**config.mk**
```make
export PLATFORM = ihp-sg13g2
export DESIGN_NAME = regfile_dump_ctrl_flat
export DESIGN_NICKNAME = d
export VERILOG_FILES = /design/src/rtl/regfile_dump_ctrl_pkg.sv /design/src/rtl/regfile_dump_ctrl_if.sv /design/src/rtl/regfile_dump_ctrl_word_serializer.sv /design/src/rtl/regfile_dump_ctrl.sv /design/src/flat_wrapper.sv
export SDC_FILE = /design/constraint.sdc
export NUM_CORES = 1
export LEC_CHECK = 0
export ABC_AREA = 1
export BUFFER_PORTS_ARGS = -buffer_cell sg13g2_buf_2
export CAP_MARGIN = 20
export CORE_ASPECT_RATIO = 0.75
export CORE_MARGIN = 20
export CORE_UTILIZATION = 25
export DETAILED_ROUTE_END_ITERATION = 16
export GPL_TIMING_DRIVEN = 1
export HOLD_SLACK_MARGIN = 0.1
export MAX_ROUTING_LAYER = Metal4
export PLACE_DENSITY = 0.54
export SLEW_MARGIN = 20
export SYNTH_ARGS = -nofsm -noshare
export SYNTH_HDL_FRONTEND = slang
export SYNTH_HIERARCHICAL = 1
export SYNTH_SLANG_ARGS = --single-unit
```
**constraint.sdc**
```tcl
create_clock -name clk -period 2.2 [get_ports clk]
set_input_delay 0.33 -clock clk [delete_from_list [all_inputs] [get_ports clk]]
set_output_delay 0.33 -clock clk [all_outputs]
set_load 0.05 [all_outputs]
```
**src/rtl/regfile_dump_ctrl_pkg.sv**
```systemverilog
// Shared CPU debug definitions for the register-file dump controller:
// FSM state encoding, register count default and byte framing constants.
package regfile_dump_ctrl_pkg;

    localparam int NUM_REGS_DEFAULT = 32;
    localparam int BYTES_PER_REG    = 4;
    localparam int BYTE_W           = 8;
    localparam int REG_ADDR_W       = 5;

    typedef enum logic [2:0] {
        ST_IDLE = 3'd0,
        ST_LOAD = 3'd1,
        ST_SEND = 3'd2,
        ST_NEXT = 3'd3,
        ST_DONE = 3'd4
    } dump_state_e;

    function automatic logic [REG_ADDR_W-1:0] next_index(input logic [REG_ADDR_W-1:0] idx);
        return idx + 5'd1;
    endfunction

endpackage

```
**src/rtl/regfile_dump_ctrl_if.sv**
```systemverilog
// Register-file read port and UART byte handshake between the dump
// controller (master) and its environment (slave).
interface regfile_dump_ctrl_if
    import regfile_dump_ctrl_pkg::*;
#(
    parameter int DATA_WIDTH = 32
);
    logic [REG_ADDR_W-1:0] o_rf_addr;
    logic [DATA_WIDTH-1:0] i_rf_data;
    logic [BYTE_W-1:0]     o_tx_data;
    logic                  o_tx_valid;
    logic                  i_tx_ready;

    modport master (
        output o_rf_addr,
        output o_tx_data,
        output o_tx_valid,
        input  i_rf_data,
        input  i_tx_ready
    );

    modport slave (
        input  o_rf_addr,
        input  o_tx_data,
        input  o_tx_valid,
        output i_rf_data,
        output i_tx_ready
    );
endinterface

```
**src/rtl/regfile_dump_ctrl_word_serializer.sv**
```systemverilog
// Splits one register word into bytes, least significant first, over a
// valid/ready handshake; pulses word_done on the final byte transfer.
module regfile_dump_ctrl_word_serializer
    import regfile_dump_ctrl_pkg::*;
#(
    parameter int DATA_WIDTH = 32
) (
    input  logic                  clk,
    input  logic                  i_rst,
    input  logic                  load,
    input  logic [DATA_WIDTH-1:0] word,
    input  logic                  tx_ready,
    output logic [BYTE_W-1:0]     tx_data,
    output logic                  tx_valid,
    output logic                  word_done
);
    localparam int CNT_W = $clog2(BYTES_PER_REG);
    localparam logic [CNT_W-1:0] LAST_BYTE = CNT_W'(BYTES_PER_REG - 1);

    logic [DATA_WIDTH-1:0] shift_r;
    logic [CNT_W-1:0]      cnt_r;
    logic [BYTE_W-1:0]     tx_data_r;
    logic                  tx_valid_r;
    logic                  xfer_s;

    assign xfer_s    = tx_valid_r && tx_ready;
    assign word_done = xfer_s && (cnt_r == LAST_BYTE);
    assign tx_data   = tx_data_r;
    assign tx_valid  = tx_valid_r;

    // tx_data is a separate register so it holds the last byte once the
    // shift register has drained to zero.
    always_ff @(posedge clk) begin
        if (i_rst) begin
            shift_r    <= '0;
            cnt_r      <= '0;
            tx_data_r  <= 8'h00;
            tx_valid_r <= 1'b0;
        end else if (load) begin
            shift_r    <= word;
            cnt_r      <= '0;
            tx_data_r  <= word[BYTE_W-1:0];
            tx_valid_r <= 1'b1;
        end else if (xfer_s) begin
            shift_r <= shift_r >> BYTE_W;
            cnt_r   <= cnt_r + 1'b1;
            if (cnt_r == LAST_BYTE) begin
                tx_valid_r <= 1'b0;
            end else begin
                tx_data_r <= shift_r[2*BYTE_W-1:BYTE_W];
            end
        end else begin
            shift_r <= shift_r;
        end
    end

endmodule

```
**src/rtl/regfile_dump_ctrl.sv**
```systemverilog
// Dumps registers 0..NUM_REGS-1 of a halted CPU to a UART byte stream,
// borrowing register-file read port 1 while the dump runs.
module regfile_dump_ctrl
    import regfile_dump_ctrl_pkg::*;
#(
    parameter int DATA_WIDTH = 32,
    parameter int NUM_REGS   = NUM_REGS_DEFAULT
) (
    input  logic                  clk,
    input  logic                  i_rst,
    input  logic                  i_start,
    input  logic                  i_halted,
    input  logic [REG_ADDR_W-1:0] i_cpu_addr,
    output logic                  o_busy,
    output logic                  o_done,
    regfile_dump_ctrl_if.master   bus
);
    localparam logic [REG_ADDR_W-1:0] LAST_IDX = REG_ADDR_W'(NUM_REGS - 1);

    dump_state_e           state_r;
    logic [REG_ADDR_W-1:0] index_r;
    logic                  busy_r;
    logic                  done_r;
    logic                  load_s;
    logic                  word_done_s;

    assign load_s = (state_r == ST_LOAD);
    assign o_busy = busy_r;
    assign o_done = done_r;

    // Read port 1 belongs to the pipeline only while idle.
    always_comb begin
        bus.o_rf_addr = index_r;
        if (state_r == ST_IDLE) begin
            bus.o_rf_addr = i_cpu_addr;
        end else begin
            bus.o_rf_addr = index_r;
        end
    end

    regfile_dump_ctrl_word_serializer #(
        .DATA_WIDTH (DATA_WIDTH)
    ) u_ser (
        .clk       (clk),
        .i_rst     (i_rst),
        .load      (load_s),
        .word      (bus.i_rf_data),
        .tx_ready  (bus.i_tx_ready),
        .tx_data   (bus.o_tx_data),
        .tx_valid  (bus.o_tx_valid),
        .word_done (word_done_s)
    );

    // Dump sequencer; busy/done are registered alongside the state so they
    // change on exactly the edges that enter or leave IDLE/DONE.
    always_ff @(posedge clk) begin
        if (i_rst) begin
            state_r <= ST_IDLE;
            index_r <= 5'd0;
            busy_r  <= 1'b0;
            done_r  <= 1'b0;
        end else begin
            case (state_r)
                ST_IDLE: begin
                    done_r <= 1'b0;
                    if (i_start && i_halted) begin
                        state_r <= ST_LOAD;
                        index_r <= 5'd0;
                        busy_r  <= 1'b1;
                    end else begin
                        busy_r <= 1'b0;
                    end
                end
                ST_LOAD: begin
                    state_r <= ST_SEND;
                end
                ST_SEND: begin
                    if (word_done_s) begin
                        state_r <= ST_NEXT;
                    end else begin
                        state_r <= ST_SEND;
                    end
                end
                ST_NEXT: begin
                    if (index_r == LAST_IDX) begin
                        state_r <= ST_DONE;
                        done_r  <= 1'b1;
                    end else begin
                        index_r <= next_index(index_r);
                        state_r <= ST_LOAD;
                    end
                end
                ST_DONE: begin
                    state_r <= ST_IDLE;
                    done_r  <= 1'b0;
                    busy_r  <= 1'b0;
                end
                default: begin
                    state_r <= ST_IDLE;
                    busy_r  <= 1'b0;
                    done_r  <= 1'b0;
                end
            endcase
        end
    end

endmodule

```
**src/flat_wrapper.sv**
```systemverilog
// flat-port wrapper written by rule: the top's interface ports become plain ports
module regfile_dump_ctrl_flat import regfile_dump_ctrl_pkg::*;
#(
    parameter int DATA_WIDTH = 32,
    parameter int NUM_REGS   = NUM_REGS_DEFAULT
)
  (clk, i_rst, i_start, i_halted, i_cpu_addr, o_busy, o_done, bus_o_rf_addr, bus_o_tx_data, bus_o_tx_valid, bus_i_rf_data, bus_i_tx_ready);
  regfile_dump_ctrl_if #(.DATA_WIDTH(DATA_WIDTH)) bus_i ();
  input  logic clk;
  input  logic i_rst;
  input  logic i_start;
  input  logic i_halted;
  input  logic [REG_ADDR_W-1:0] i_cpu_addr;
  output logic o_busy;
  output logic o_done;
  output wire logic [$bits(bus_i.o_rf_addr)-1:0] bus_o_rf_addr;
  output wire logic [$bits(bus_i.o_tx_data)-1:0] bus_o_tx_data;
  output wire logic [$bits(bus_i.o_tx_valid)-1:0] bus_o_tx_valid;
  input wire logic [$bits(bus_i.i_rf_data)-1:0] bus_i_rf_data;
  input wire logic [$bits(bus_i.i_tx_ready)-1:0] bus_i_tx_ready;
  assign bus_o_rf_addr = bus_i.o_rf_addr;
  assign bus_o_tx_data = bus_i.o_tx_data;
  assign bus_o_tx_valid = bus_i.o_tx_valid;
  assign bus_i.i_rf_data = bus_i_rf_data;
  assign bus_i.i_tx_ready = bus_i_tx_ready;
  regfile_dump_ctrl #(.DATA_WIDTH(DATA_WIDTH), .NUM_REGS(NUM_REGS)) u_core (.clk(clk), .i_rst(i_rst), .i_start(i_start), .i_halted(i_halted), .i_cpu_addr(i_cpu_addr), .o_busy(o_busy), .o_done(o_done), .bus(bus_i));
endmodule
```
=== Word-level counts from Yosys, hierarchy flattened ===
Index checks and enable logic that the tools add are counted.

* Output and inout port bits: 16
* Word-level logic and storage cells: 54
* Bits in registers: 53
* Input bits: 42

* Reduce and logical (&&, ||, !) cells: 14
* Bitwise gates (word level): 1
* Add/sub/neg operators: 2
* Mux-type cells: 20
* Equality and inequality tests: 9

{| class="wikitable"
|+ Operators by type and width
! kind !! number
|-
| two-way mux 32 bit || 2
|-
| two-way mux 8 bit || 3
|-
| two-way mux 5 bit || 3
|-
| one-hot mux 3 bit (4 select lines) || 1
|-
| one-hot mux 5 bit (2 select lines) || 1
|-
| == test 3 x 2 -> 1 bit (second input constant) || 2
|-
| two-way mux 1 bit || 6
|-
| two-way mux 3 bit || 2
|-
| AND reduction 2 bit || 3
|-
| nonzero test 2 bit || 3
|-
| adder 5 x 1 -> 5 bit (second input constant) || 1
|-
| == test 5 bit (second input constant) || 1
|-
| inequality test 2 x 1 -> 1 bit (second input constant) || 2
|-
| inequality test 2 bit (second input constant) || 2
|-
| one-hot mux 1 bit (2 select lines) || 2
|-
| OR reduction 2 bit || 2
|-
| == test 3 x 1 -> 1 bit (second input constant) || 1
|-
| logical AND 1 bit || 3
|-
| logical NOT 3 bit || 1
|-
| AND reduction 3 bit || 1
|-
| OR reduction 3 bit || 1
|-
| adder 2 x 1 -> 2 bit (second input constant) || 1
|-
| == test 2 bit (second input constant) || 1
|-
| inverter 1 bit || 1
|}

=== Depth between registers and ports, before layout ===
Gate-level depths: netlist of run 1.

* Depth after elaboration: 4
* Depth in mapped cells: 9
* Depth with buffers taken out: 8

=== Hierarchy ===
Netlist of run 1, hierarchy kept.

{| class="wikitable"
|+ By module, submodules not included
! module !! area each (um2) !! seq. area each (um2) !! instances !! cells each
|-
| regfile_dump_ctrl_word_serializer || 3359.9 || 1714.6 || 1 || 239
|-
| regfile_dump_ctrl || 1001.5 || 489.9 || 1 || 67
|}

=== Worst setup path after synthesis of run 1 ===
No wires, ideal clock.

* Path type: register to output
* Start point: register u_core.state_r[2]
* End point: output port bus_o_rf_addr[0]
* Cell stages (with the launch flop): 4
* Path slack: 1.097 ns
* Arrival time: 0.773 ns
* Cells stage by stage: dfrbpq_1 > nor2_2 > nand2_2 > a21oi_1

* Cells in the longest elaborated chain, start to end: 2

{| class="wikitable"
|+ Ends and longest elaborated chain
! element !! line !! text
|-
| start: declaration || regfile_dump_ctrl.sv:20 || <nowiki>dump_state_e state_r;</nowiki>
|-
| start signal: assignment || regfile_dump_ctrl.sv:58 || <nowiki>state_r <= ST_IDLE;</nowiki>
|-
| start signal: assignment || regfile_dump_ctrl.sv:67 || <nowiki>state_r <= ST_LOAD;</nowiki>
|-
| start signal: assignment || regfile_dump_ctrl.sv:75 || <nowiki>state_r <= ST_SEND;</nowiki>
|-
| logical NOT 3 bit || regfile_dump_ctrl.sv:34 || <nowiki>if (state_r == ST_IDLE) begin</nowiki>
|-
| two-way mux 5 bit || regfile_dump_ctrl.sv:34 ||
|-
| end: declaration || flat_wrapper.sv:16 || <nowiki>output wire logic [$bits(bus_i.o_rf_addr)-1:0] bus_o_rf_addr;</nowiki>
|}

No other way between the ends.

=== Final worst setup path of run 1 ===
* Start point: register u_core.state_r[0]
* End point: register u_core.u_ser.tx_data_r[6], in the netlist u_core/u_ser/tx_data[6]

* Cells in the longest elaborated chain, start to end: 3
* Elaborated cells between the ends (all ways): 5

{| class="wikitable"
|+ Ends and longest elaborated chain
! element !! line !! text
|-
| == test 3 x 1 -> 1 bit (*) || regfile_dump_ctrl.sv:27 || <nowiki>assign load_s = (state_r == ST_LOAD);</nowiki>
|-
| named net u_core.load_s || regfile_dump_ctrl.sv:24 || <nowiki>logic load_s;</nowiki>
|-
| inequality test 2 x 1 -> 1 bit (no source line) / nonzero test 2 bit (equally long branches) || n/a ||
|-
| AND reduction 2 bit (no source line) || n/a ||
|-
| end signal: assignment || regfile_dump_ctrl_word_serializer.sv:42 || <nowiki>tx_data_r <= word[BYTE_W-1:0];</nowiki>
|-
| end signal: assignment || regfile_dump_ctrl_word_serializer.sv:50 || <nowiki>tx_data_r <= shift_r[2*BYTE_W-1:BYTE_W];</nowiki>
|-
| end: declaration || regfile_dump_ctrl_word_serializer.sv:22 || <nowiki>logic [BYTE_W-1:0] tx_data_r;</nowiki>
|}

Mark *: on every way through the listed nets, which the timed path passes. The rest lies on a longest branch.
A chain may end at the register's enable or synchronous reset.

==> results.sh, run 1 <==
export IMPL_synth_common_cells="nand2_1, a21oi_1, dfrbpq_1, inv_1, nor2_1"
export IMPL_syn_inst=306
export IMPL_cts_root_buffer="buf_8"
export IMPL_topRoutingLayerUsed="Metal4"
export IMPL_first_global_vias=2389
export IMPL_fmax_ghz=0.641
export IMPL_pwr_density_cell_nw_per_um2=403
export IMPL_r2r_slack_ns=0.64
export IMPL_crit_path_start="u_core/state_r[0]"
export IMPL_tns_ns=0
export IMPL_dr_total_vias=2079
export IMPL_post_cts_resized=0
export IMPL_synth_top_area_cell="dfrbpq_1"
export IMPL_outcome="complete, no violations"
export IMPL_cap_violations=0
export IMPL_drt_wl_total_um=8690
export IMPL_drv_slew=0
export IMPL_slew_headroom_pct=83.2
export IMPL_htreeDepth=3
export IMPL_routedWlPerCell_um=20.5
export IMPL_fp_row_count=29
export IMPL_cts_setup_buffers=0
export IMPL_cp_arrival_ns=1.62
export IMPL_nNetsFinal=465
export IMPL_synth_seq_area_share_pct=50.5
export IMPL_area_growth_pct=24.0
export IMPL_io_buffers=57
export IMPL_drt_iter0_drc=44
export IMPL_clkSinkCount=45
export IMPL_power_leakage_nw=716
export IMPL_rsz0062_at_grt="false"
export IMPL_worst_clock_skew_ns=0.00146
export IMPL_grt_pass1_wl_um=13800
export IMPL_synth_area_leaders="dfrbpq_1, nand2_1, a21oi_1"
export IMPL_taps=0
export IMPL_yosysMostFrequentCell="nand2_1"
export IMPL_antenna_found_initial=0
export IMPL_setup_viol=0
export IMPL_synth_area_sq_um=4360
export IMPL_drive_above_1_share_pct=18.2
export IMPL_synth_seq_cells=45
export IMPL_ant_nets=0
export IMPL_gp_congestion=0.605
export IMPL_final_util_pct=32.4
export IMPL_crit_type="flip-flop to flip-flop"
export IMPL_dp_hpwl_um=7130
export IMPL_overflow=0
export IMPL_cp_start_kind="flip-flop"
export IMPL_viasPerCell=4.90
export IMPL_critPathMaxFanout=8
export IMPL_grt_max_degree=9
export IMPL_tightest_slew_ns=0.420
export IMPL_synth_cell_type_count=24
export IMPL_start_util_pct=26.2
export IMPL_cts_hold_buf=0
export IMPL_irDropWorstVdd_mv=6.41
export IMPL_fin_crit_ns=1.56
export IMPL_num_io_pins=58
export IMPL_worstPathRequired_ns=2.26
export IMPL_rr_worst_depth=9
export IMPL_first_pass_iters=4
export IMPL_yosysWarnings=5
export IMPL_crit_end="u_core/u_ser/tx_data[6]"
export IMPL_n_antenna_cell=0
export IMPL_clock_latency_ns=0.17
export IMPL_core_sq_um=16700
export IMPL_gr_usage_all_layers_pct=5.63
export IMPL_synth_main_ff_cell="dfrbpq_1"
export IMPL_clkTransAtPathRegs_ns=0.03
export IMPL_holdCritPathClass="flip-flop to flip-flop"
export IMPL_die_w_um=193
export IMPL_hold_violations=0
export IMPL_syn_area_per_cell_sq_um=14.3
export IMPL_r2r_start="u_core/state_r[0]"
export IMPL_drt_metal2_wl_um=4350
export IMPL_cts_buffer_depth=2
export IMPL_period_share_pct=70.9
export IMPL_yosysTopAreaCellShare_pct=50.5
export IMPL_timing_rr_end="u_core/u_ser/tx_data[6]"
export IMPL_metal4_length_um=48
export IMPL_dr_wl_metal3_um=4290
export IMPL_dieArea_sq_um=29700
export IMPL_drc=0
export IMPL_drv_fanout=0
export IMPL_dieHeight_um=154
export IMPL_cts_tree="done"
export IMPL_cts_buffers=9
export IMPL_end_kind="flip-flop"
-- sequential cells by signal, indices dropped and copies added, names as in the netlist --
name,flops
u_core/u_ser/shift_r,24
u_core/u_ser/tx_data,8
u_core/index_r,5
u_core/state_r,3
u_core/u_ser/cnt_r,2
u_core/o_busy,1
u_core/o_done,1
u_core/u_ser/tx_valid,1
-- final cells by class --
cell class                 count  area [sq um]
clock buffer                   9           212
inverter                      39           214
clock inverter                 3          16.3
fill                        1147         11300
tie                           45           327
timing repair buffer          76           657
sequential                    45          2200
multi-input combinational    207          1780
-- layout by cell type (no fill, tap or decap), types with 11 or more instances in the layout --
master / count
buf_2: 58
nor2_1: 25
inv_1: 41
a22oi_1: 11
nor2b_1: 20
dfrbpq_1: 45
a21oi_1: 47
nand2_1: 69
buf_1: 18
tiehi: 45
-- through the flow --
step                hold WS (ns)  power (mW)  cell area (sq um)  instances  setup slack, ns
floorplan                  0.280        1.57               4670        349             1.10
global placement           0.299        1.69               5180        412            0.662
detailed placement         0.301        1.69               5180        412            0.603
CTS                        0.310        2.21               5410        424            0.591
global route               0.325        2.28               5410        424            0.447
finish                     0.305        2.18               5410        424            0.641
-- kinds of logic after synthesis --
logic type | synth area share (%)
xor+xnor | 0.333
buf+inv | 8.36
other cells | 0.333
flops | 50.5
compound gates | 14.4
simple gates | 25.2
mux | 0.832
-- layer usage --
layer | track usage, % | up-vias
Metal5 | - | -
Metal4 | 0 | 0
Metal3 | 7.45 | 15
Metal2 | 8.92 | 859
Metal1 | - | 1205
-- how the worst min path moves through the flow --
stage / from / endpoint / cells past startpoint
after floorplan: u_core/u_ser/shift_r[8] / u_core/u_ser/shift_r[8] / 2
after global placement: u_core/u_ser/shift_r[11] / u_core/u_ser/shift_r[11] / 2
after detailed placement: u_core/u_ser/shift_r[8] / u_core/u_ser/shift_r[8] / 2
after CTS: u_core/u_ser/shift_r[8] / u_core/u_ser/shift_r[8] / 2
after global routing: u_core/u_ser/shift_r[8] / u_core/u_ser/shift_r[8] / 2
final: u_core/u_ser/shift_r[8] / u_core/u_ser/shift_r[8] / 2
-- critical path, cell delays in order (launching register included) --
cell and delay, ns:
dfrbpq_1 0.19, inv_1 0.07, nor3_1 0.35, buf_1 0.21, buf_1 0.16, buf_1 0.18
nor2_1 0.08, a21oi_1 0.08, nand2_1 0.06, nor2b_1 0.08
-- where the power goes --
group / internal, mW / switching, mW / total [mW]
Combinational: 0.150 / 0.286 / 0.436
Sequential: 1.21 / 0.0230 / 1.24
Clock: 0.304 / 0.203 / 0.508
Note: power is estimated with default switching activity, not from simulation.
==> run 2: changes to the inputs <==
Settings changed: PLACE_DENSITY 0.54 to 0.55.
Clock period 2.2 ns to 1.4 ns, I/O delays scaled along.
==> run 2 against run 1 <==
  * Non-clock buffer count grew 5
  * Register-to-register slack lost 0.39 ns
  * First-iteration DRC count grew 16%
  * Largest cell class unchanged
  * Total power grew 58%
  * Die area is the same
  * Sequential share of layout area shrank 0.31 points
  * Largest power group unchanged
==> results.sh, run 2 (synthesis gave the netlist of run 1 again) <==
export IMPL_cts_hold_buf=0
export IMPL_drc=0
export IMPL_p_switching_uw=810
export IMPL_cts_buffer_depth=2
export IMPL_r2r_start="u_core/state_r[0]"
export IMPL_regMostFlops="u_core/u_ser/shift_r"
export IMPL_tns_ns=0
export IMPL_r2r_slack_ns=0.25
export IMPL_core_sq_um=16700
export IMPL_worst_clock_skew_ns=0.00356
export IMPL_htreeDepth=3
export IMPL_die_w_um=193
export IMPL_overflow=0
export IMPL_n_antenna_cell=0
export IMPL_clkTransAtPathRegs_ns=0.03
export IMPL_drv_fanout=0
export IMPL_routedWlPerCell_um=19.9
export IMPL_start_util_pct=26.2
export IMPL_crit_end="bus_o_rf_addr[4]"
export IMPL_dieHeight_um=154
export IMPL_io_buffers=57
export IMPL_rr_worst_depth=8
export IMPL_p_comb_share_pct=20.0
export IMPL_fin_crit_ns=1.24
export IMPL_cap_violations=0
export IMPL_holdCritPathClass="primary input to flip-flop"
export IMPL_timing_rr_end="u_core/u_ser/tx_data[7]"
export IMPL_area_growth_pct=25.0
export IMPL_dieArea_sq_um=29700
export IMPL_hold_violations=0
export IMPL_clock_latency_ns=0.17
export IMPL_dr_total_vias=2058
export IMPL_irDropWorstVdd_mv=6.46
export IMPL_post_cts_resized=0
export IMPL_largest_reg_flops=24
export IMPL_first_global_vias=2294
export IMPL_intPower_mw=2.63
export IMPL_dr_wl_metal3_um=4130
export IMPL_tightest_slew_ns=0.301
export IMPL_viasPerCell=4.80
export IMPL_cts_tree="done"
export IMPL_post_place_ws_ns=0.131
export IMPL_slew_headroom_pct=88.0
export IMPL_switching_share_pct=23.6
export IMPL_layout_common_cells="nand2_1, buf_2, a21oi_1, dfrbpq_1, tiehi"
export IMPL_cp_start_kind="flip-flop"
export IMPL_first_pass_iters=4
export IMPL_clkSinkCount=45
export IMPL_metal4_length_um=0
export IMPL_cts_setup_buffers=0
export IMPL_end_kind="output port"
export IMPL_grt_max_degree=9
export IMPL_setup_viol=0
export IMPL_worstPathRequired_ns=1.19
export IMPL_cp_arrival_ns=1.03
export IMPL_taps=0
export IMPL_nNetsFinal=470
export IMPL_gp_congestion=0.605
export IMPL_power_clock_fraction_pct=23.5
export IMPL_fmax_ghz=0.807
export IMPL_cts_buffers=9
export IMPL_drv_slew=0
export IMPL_drt_wl_total_um=8560
export IMPL_outcome="complete, no violations"
export IMPL_power_leakage_nw=714
export IMPL_ant_nets=0
export IMPL_grt_pass1_wl_um=13700
export IMPL_p_seq_share_pct=56.5
export IMPL_antenna_found_initial=0
export IMPL_dp_hpwl_um=7030
export IMPL_cts_root_buffer="buf_8"
export IMPL_fp_row_count=29
export IMPL_gr_usage_all_layers_pct=5.62
export IMPL_drive_above_1_share_pct=17.9
export IMPL_critPathMaxFanout=8
export IMPL_num_io_pins=58
export IMPL_crit_path_start="u_core/state_r[2]"
export IMPL_worst_slack_ns=0.161
export IMPL_pwr_density_cell_nw_per_um2=631
export IMPL_drt_iter0_drc=51
export IMPL_crit_type="flip-flop to output port"
export IMPL_period_share_pct=88.5
export IMPL_drt_metal2_wl_um=4430
export IMPL_rsz0062_at_grt="false"
export IMPL_final_common_cell="nand2_1"
[run 2: critical path, cell delays in order, from the launching register on]
cell and delay, ns:
dfrbpq_1 0.22, nor2_2 0.12, nand2_2 0.07, buf_1 0.15
mux2_1 0.16, buf_2 0.14
[run 2: power groups by stage]
stage	registers, mW	clock network [mW]	logic (mW)
finish	1.94	0.809	0.686
global route	1.95	0.872	0.771
CTS	1.94	0.836	0.698
detailed placement	1.96	0	0.696
global placement	1.96	0	0.695
floorplan	2.04	0	0.432
[run 2: worst min path at each step]
stage / start / endpoint / slack, ns / depth (start not counted)
after floorplan: i_rst / u_core/index_r[0] / 0.26 / 1
after global placement: u_core/u_ser/shift_r[9] / u_core/u_ser/shift_r[9] / 0.30 / 2
after detailed placement: u_core/o_done / u_core/o_done / 0.31 / 2
after CTS: i_rst / u_core/index_r[0] / 0.16 / 2
after global routing: i_rst / u_core/index_r[0] / 0.16 / 2
final: i_rst / u_core/index_r[0] / 0.18 / 2
[run 2: cell type report]
type	count	area [sq um]
multi-input combinational	207	1790
clock buffer	9	212
sequential	45	2200
clock inverter	3	16.3
tie	45	327
fill	1157	11200
inverter	39	214
timing repair buffer	81	691
[run 2: routing by layer]
metal	global-route usage, %	vias to the layer above
Metal5	-	-
Metal4	0	0
Metal3	6.97	2
Metal2	9.51	841
Metal1	-	1215
[run 2: through the flow]
step | util [%] | power [mW] | instance area, sq um | cells | hold WS (ns)
5_1_grt | 32.7 | 3.59 | 5450 | 429 | 0.162
2_1_floorplan | - | 2.47 | 4670 | 349 | 0.263
4_1_cts | 32.6 | 3.48 | 5440 | 429 | 0.162
3_3_place_gp | 31.3 | 2.65 | 5210 | 417 | 0.297
6_report | 32.7 | 3.44 | 5450 | 429 | 0.175
3_5_place_dp | 31.3 | 2.66 | 5210 | 417 | 0.306
==> run 3: changes to the inputs <==
Settings changed: ABC_AREA 1 to 0, MAX_ROUTING_LAYER Metal4 to default.
==> run 3 against run 2 <==
  * Worst setup slack got worse by 0.061 ns
  * Fmax shrank 4.7%
  * Clock skew barely moved
  * Die area about the same
  * Register-to-register slack worse by 0.09 ns
  * Sequential power increased by 15%
  * Critical endpoint is now bus_o_rf_addr[1]
==> results.sh, run 3 <==
export IMPL_syn_inst=258
export IMPL_drv_fanout=0
export IMPL_layout_common_cells="buf_2, dfrbpq_1, tiehi, o21ai_1, buf_1"
export IMPL_synth_area_leaders="dfrbpq_1, o21ai_1, a21o_1"
export IMPL_grt_pass1_wl_um=14200
export IMPL_cts_tree="done"
export IMPL_post_place_ws_ns=0.169
export IMPL_crit_path_start="u_core/state_r[0]"
export IMPL_n_antenna_cell=0
export IMPL_critical_path_slowest_cell="nor3_2"
export IMPL_overflow=0
export IMPL_largest_reg_flops=24
export IMPL_regMostFlops="u_core/u_ser/shift_r"
export IMPL_hold_violations=0
export IMPL_tns_ns=0
export IMPL_io_buffers=57
export IMPL_drv_slew=0
export IMPL_synth_common_cells="dfrbpq_1, o21ai_1, a21oi_1, nor2_1, a21o_1"
export IMPL_grt_max_degree=9
export IMPL_cts_setup_buffers=0
export IMPL_first_global_vias=2219
export IMPL_pwr_density_cell_nw_per_um2=764
export IMPL_cts_buffers=9
export IMPL_fin_crit_ns=1.30
export IMPL_holdCritPathClass="primary input to flip-flop"
export IMPL_num_io_pins=58
export IMPL_htreeDepth=3
export IMPL_fmax_ghz=0.769
export IMPL_crit_end="bus_o_rf_addr[1]"
export IMPL_synth_area_sq_um=4370
export IMPL_synth_main_ff_cell="dfrbpq_1"
export IMPL_die_w_um=193
export IMPL_crit_type="flip-flop to output port"
export IMPL_yosysTopAreaCellShare_pct=50.5
export IMPL_power_leakage_nw=723
export IMPL_start_util_pct=26.2
export IMPL_rr_worst_depth=6
export IMPL_cp_arrival_ns=1.09
export IMPL_r2r_slack_ns=0.16
export IMPL_outcome="complete, no violations"
export IMPL_drt_wl_total_um=9270
export IMPL_cts_hold_buf=0
export IMPL_r2r_start="u_core/state_r[0]"
export IMPL_antenna_found_initial=0
export IMPL_synth_seq_cells=45
export IMPL_fp_row_count=29
export IMPL_first_pass_iters=4
export IMPL_dieArea_sq_um=29700
export IMPL_period_share_pct=92.8
export IMPL_syn_area_per_cell_sq_um=16.9
export IMPL_nNetsFinal=421
export IMPL_ant_nets=0
export IMPL_holdCritStartpoint="bus_i_rf_data[13]"
export IMPL_gp_congestion=0.483
export IMPL_hold_slack_ns=0.232
export IMPL_synth_cell_type_count=30
export IMPL_dpl_cell_count=368
export IMPL_worst_slack_ns=0.100
export IMPL_area_growth_pct=23.8
export IMPL_cap_violations=0
export IMPL_drive_above_1_share_pct=20.0
export IMPL_fin_cells=380
export IMPL_critPathMaxStageDelay_ns=0.29
export IMPL_rsz0062_at_grt="false"
export IMPL_slew_headroom_pct=82.5
export IMPL_setup_viol=0
export IMPL_worst_clock_skew_ns=0.00360
export IMPL_dp_hpwl_um=7540
export IMPL_gr_usage_all_layers_pct=4.24
export IMPL_dieHeight_um=154
export IMPL_core_sq_um=16700
export IMPL_final_common_cell="buf_2"
export IMPL_taps=0
export IMPL_post_cts_resized=0
export IMPL_cts_buffer_depth=2
export IMPL_yosysMostFrequentCell="dfrbpq_1"
export IMPL_drc=0
export IMPL_cp_start_kind="flip-flop"
export IMPL_clkTransAtPathRegs_ns=0.03
export IMPL_clkSinkCount=45
export IMPL_worstPathRequired_ns=1.19
export IMPL_dr_total_vias=2078
export IMPL_clock_latency_ns=0.17
export IMPL_critPathMaxFanout=8
export IMPL_viasPerCell=5.47
export IMPL_timing_rr_end="u_core/u_ser/tx_data[4]"
export IMPL_yosysWarnings=5
export IMPL_drt_iter0_drc=98
export IMPL_total_power_mw=4.13
export IMPL_synth_seq_area_share_pct=50.5
export IMPL_tightest_slew_ns=0.440
export IMPL_path_cells="nor3_2 -> mux2_2 -> buf_2"
export IMPL_routedWlPerCell_um=24.4
export IMPL_synth_top_area_cell="dfrbpq_1"
export IMPL_irDropWorstVdd_mv=4.55
export IMPL_cts_root_buffer="buf_8"
export IMPL_end_kind="output port"
[run 3: cell count changes after synthesis, sizes merged, moves of 7 or more]
| cell | before | now |
|---|---|---|
| a21o | 0 | 20 |
| a21oi | 47 | 25 |
| inv | 39 | 4 |
| nand2b | 1 | 12 |
| o21ai | 9 | 43 |
| a221oi | 0 | 8 |
| buf | 13 | 21 |
| nand2 | 74 | 6 |
| nor2 | 28 | 21 |
| nor2b | 20 | 10 |
[run 3: per-stage QoR]
step | instance area, sq um | util (%)
2_1_floorplan | 4680 | -
3_3_place_gp | 5170 | 31.0
3_5_place_dp | 5170 | 31.0
4_1_cts | 5400 | 32.4
5_1_grt | 5400 | 32.4
6_report | 5400 | 32.4
[run 3: cell type report]
class / instances / area, sq um
Sequential cell: 45 / 2200
Clock buffer: 9 / 212
Timing Repair Buffer: 88 / 744
Clock inverter: 3 / 16.3
Fill cell: 1129 / 11300
Tie cell: 45 / 327
Multi-Input combinational cell: 186 / 1880
Inverter: 4 / 21.8
[run 3: logic make-up (layout without fill, tap and decap cells)]
group,count (synthesis),in the layout,synth area share [%]
XOR/XNOR,3,3,0.998
AND/OR/NAND/NOR,73,73,14.9
other,2,45,0.333
buffers and inverters,25,104,6.15
multiplexers,5,5,2.29
flip-flops,45,45,50.5
AO/OA/AOI/OAI,105,105,24.8
[run 3: where the power goes]
group          internal, mW  switching (mW)
logic                 0.432           0.658
registers              2.12           0.110
clock network         0.479           0.335
[run 3: per-layer routing]
layer   vias up  wire (um)  track usage (%)  part of all wire, %
Metal5        -          0                0                    0
Metal4        0          7                0                0.076
Metal3        4       4610             7.62                   50
Metal2      923       4650             9.50                   50
Metal1     1151          -                -                    -
[run 3: critical path: cells and delay by family (launching register included)]
kind | cells | cell delay (ns)
buffers and inverters | 1 | 0.14
DFF | 1 | 0.24
muxes | 1 | 0.24
and+or+nand+nor | 1 | 0.29
[run 3: worst min path at each step]
stage,end,slack (ns),cells past startpoint
after CTS,u_core/u_ser/shift_r[13],0.22,3
after detailed placement,u_core/o_done,0.31,2
after floorplan,u_core/index_r[0],0.26,1
after global routing,u_core/u_ser/shift_r[29],0.22,3
after global placement,u_core/o_done,0.31,2
final,u_core/u_ser/shift_r[13],0.23,3
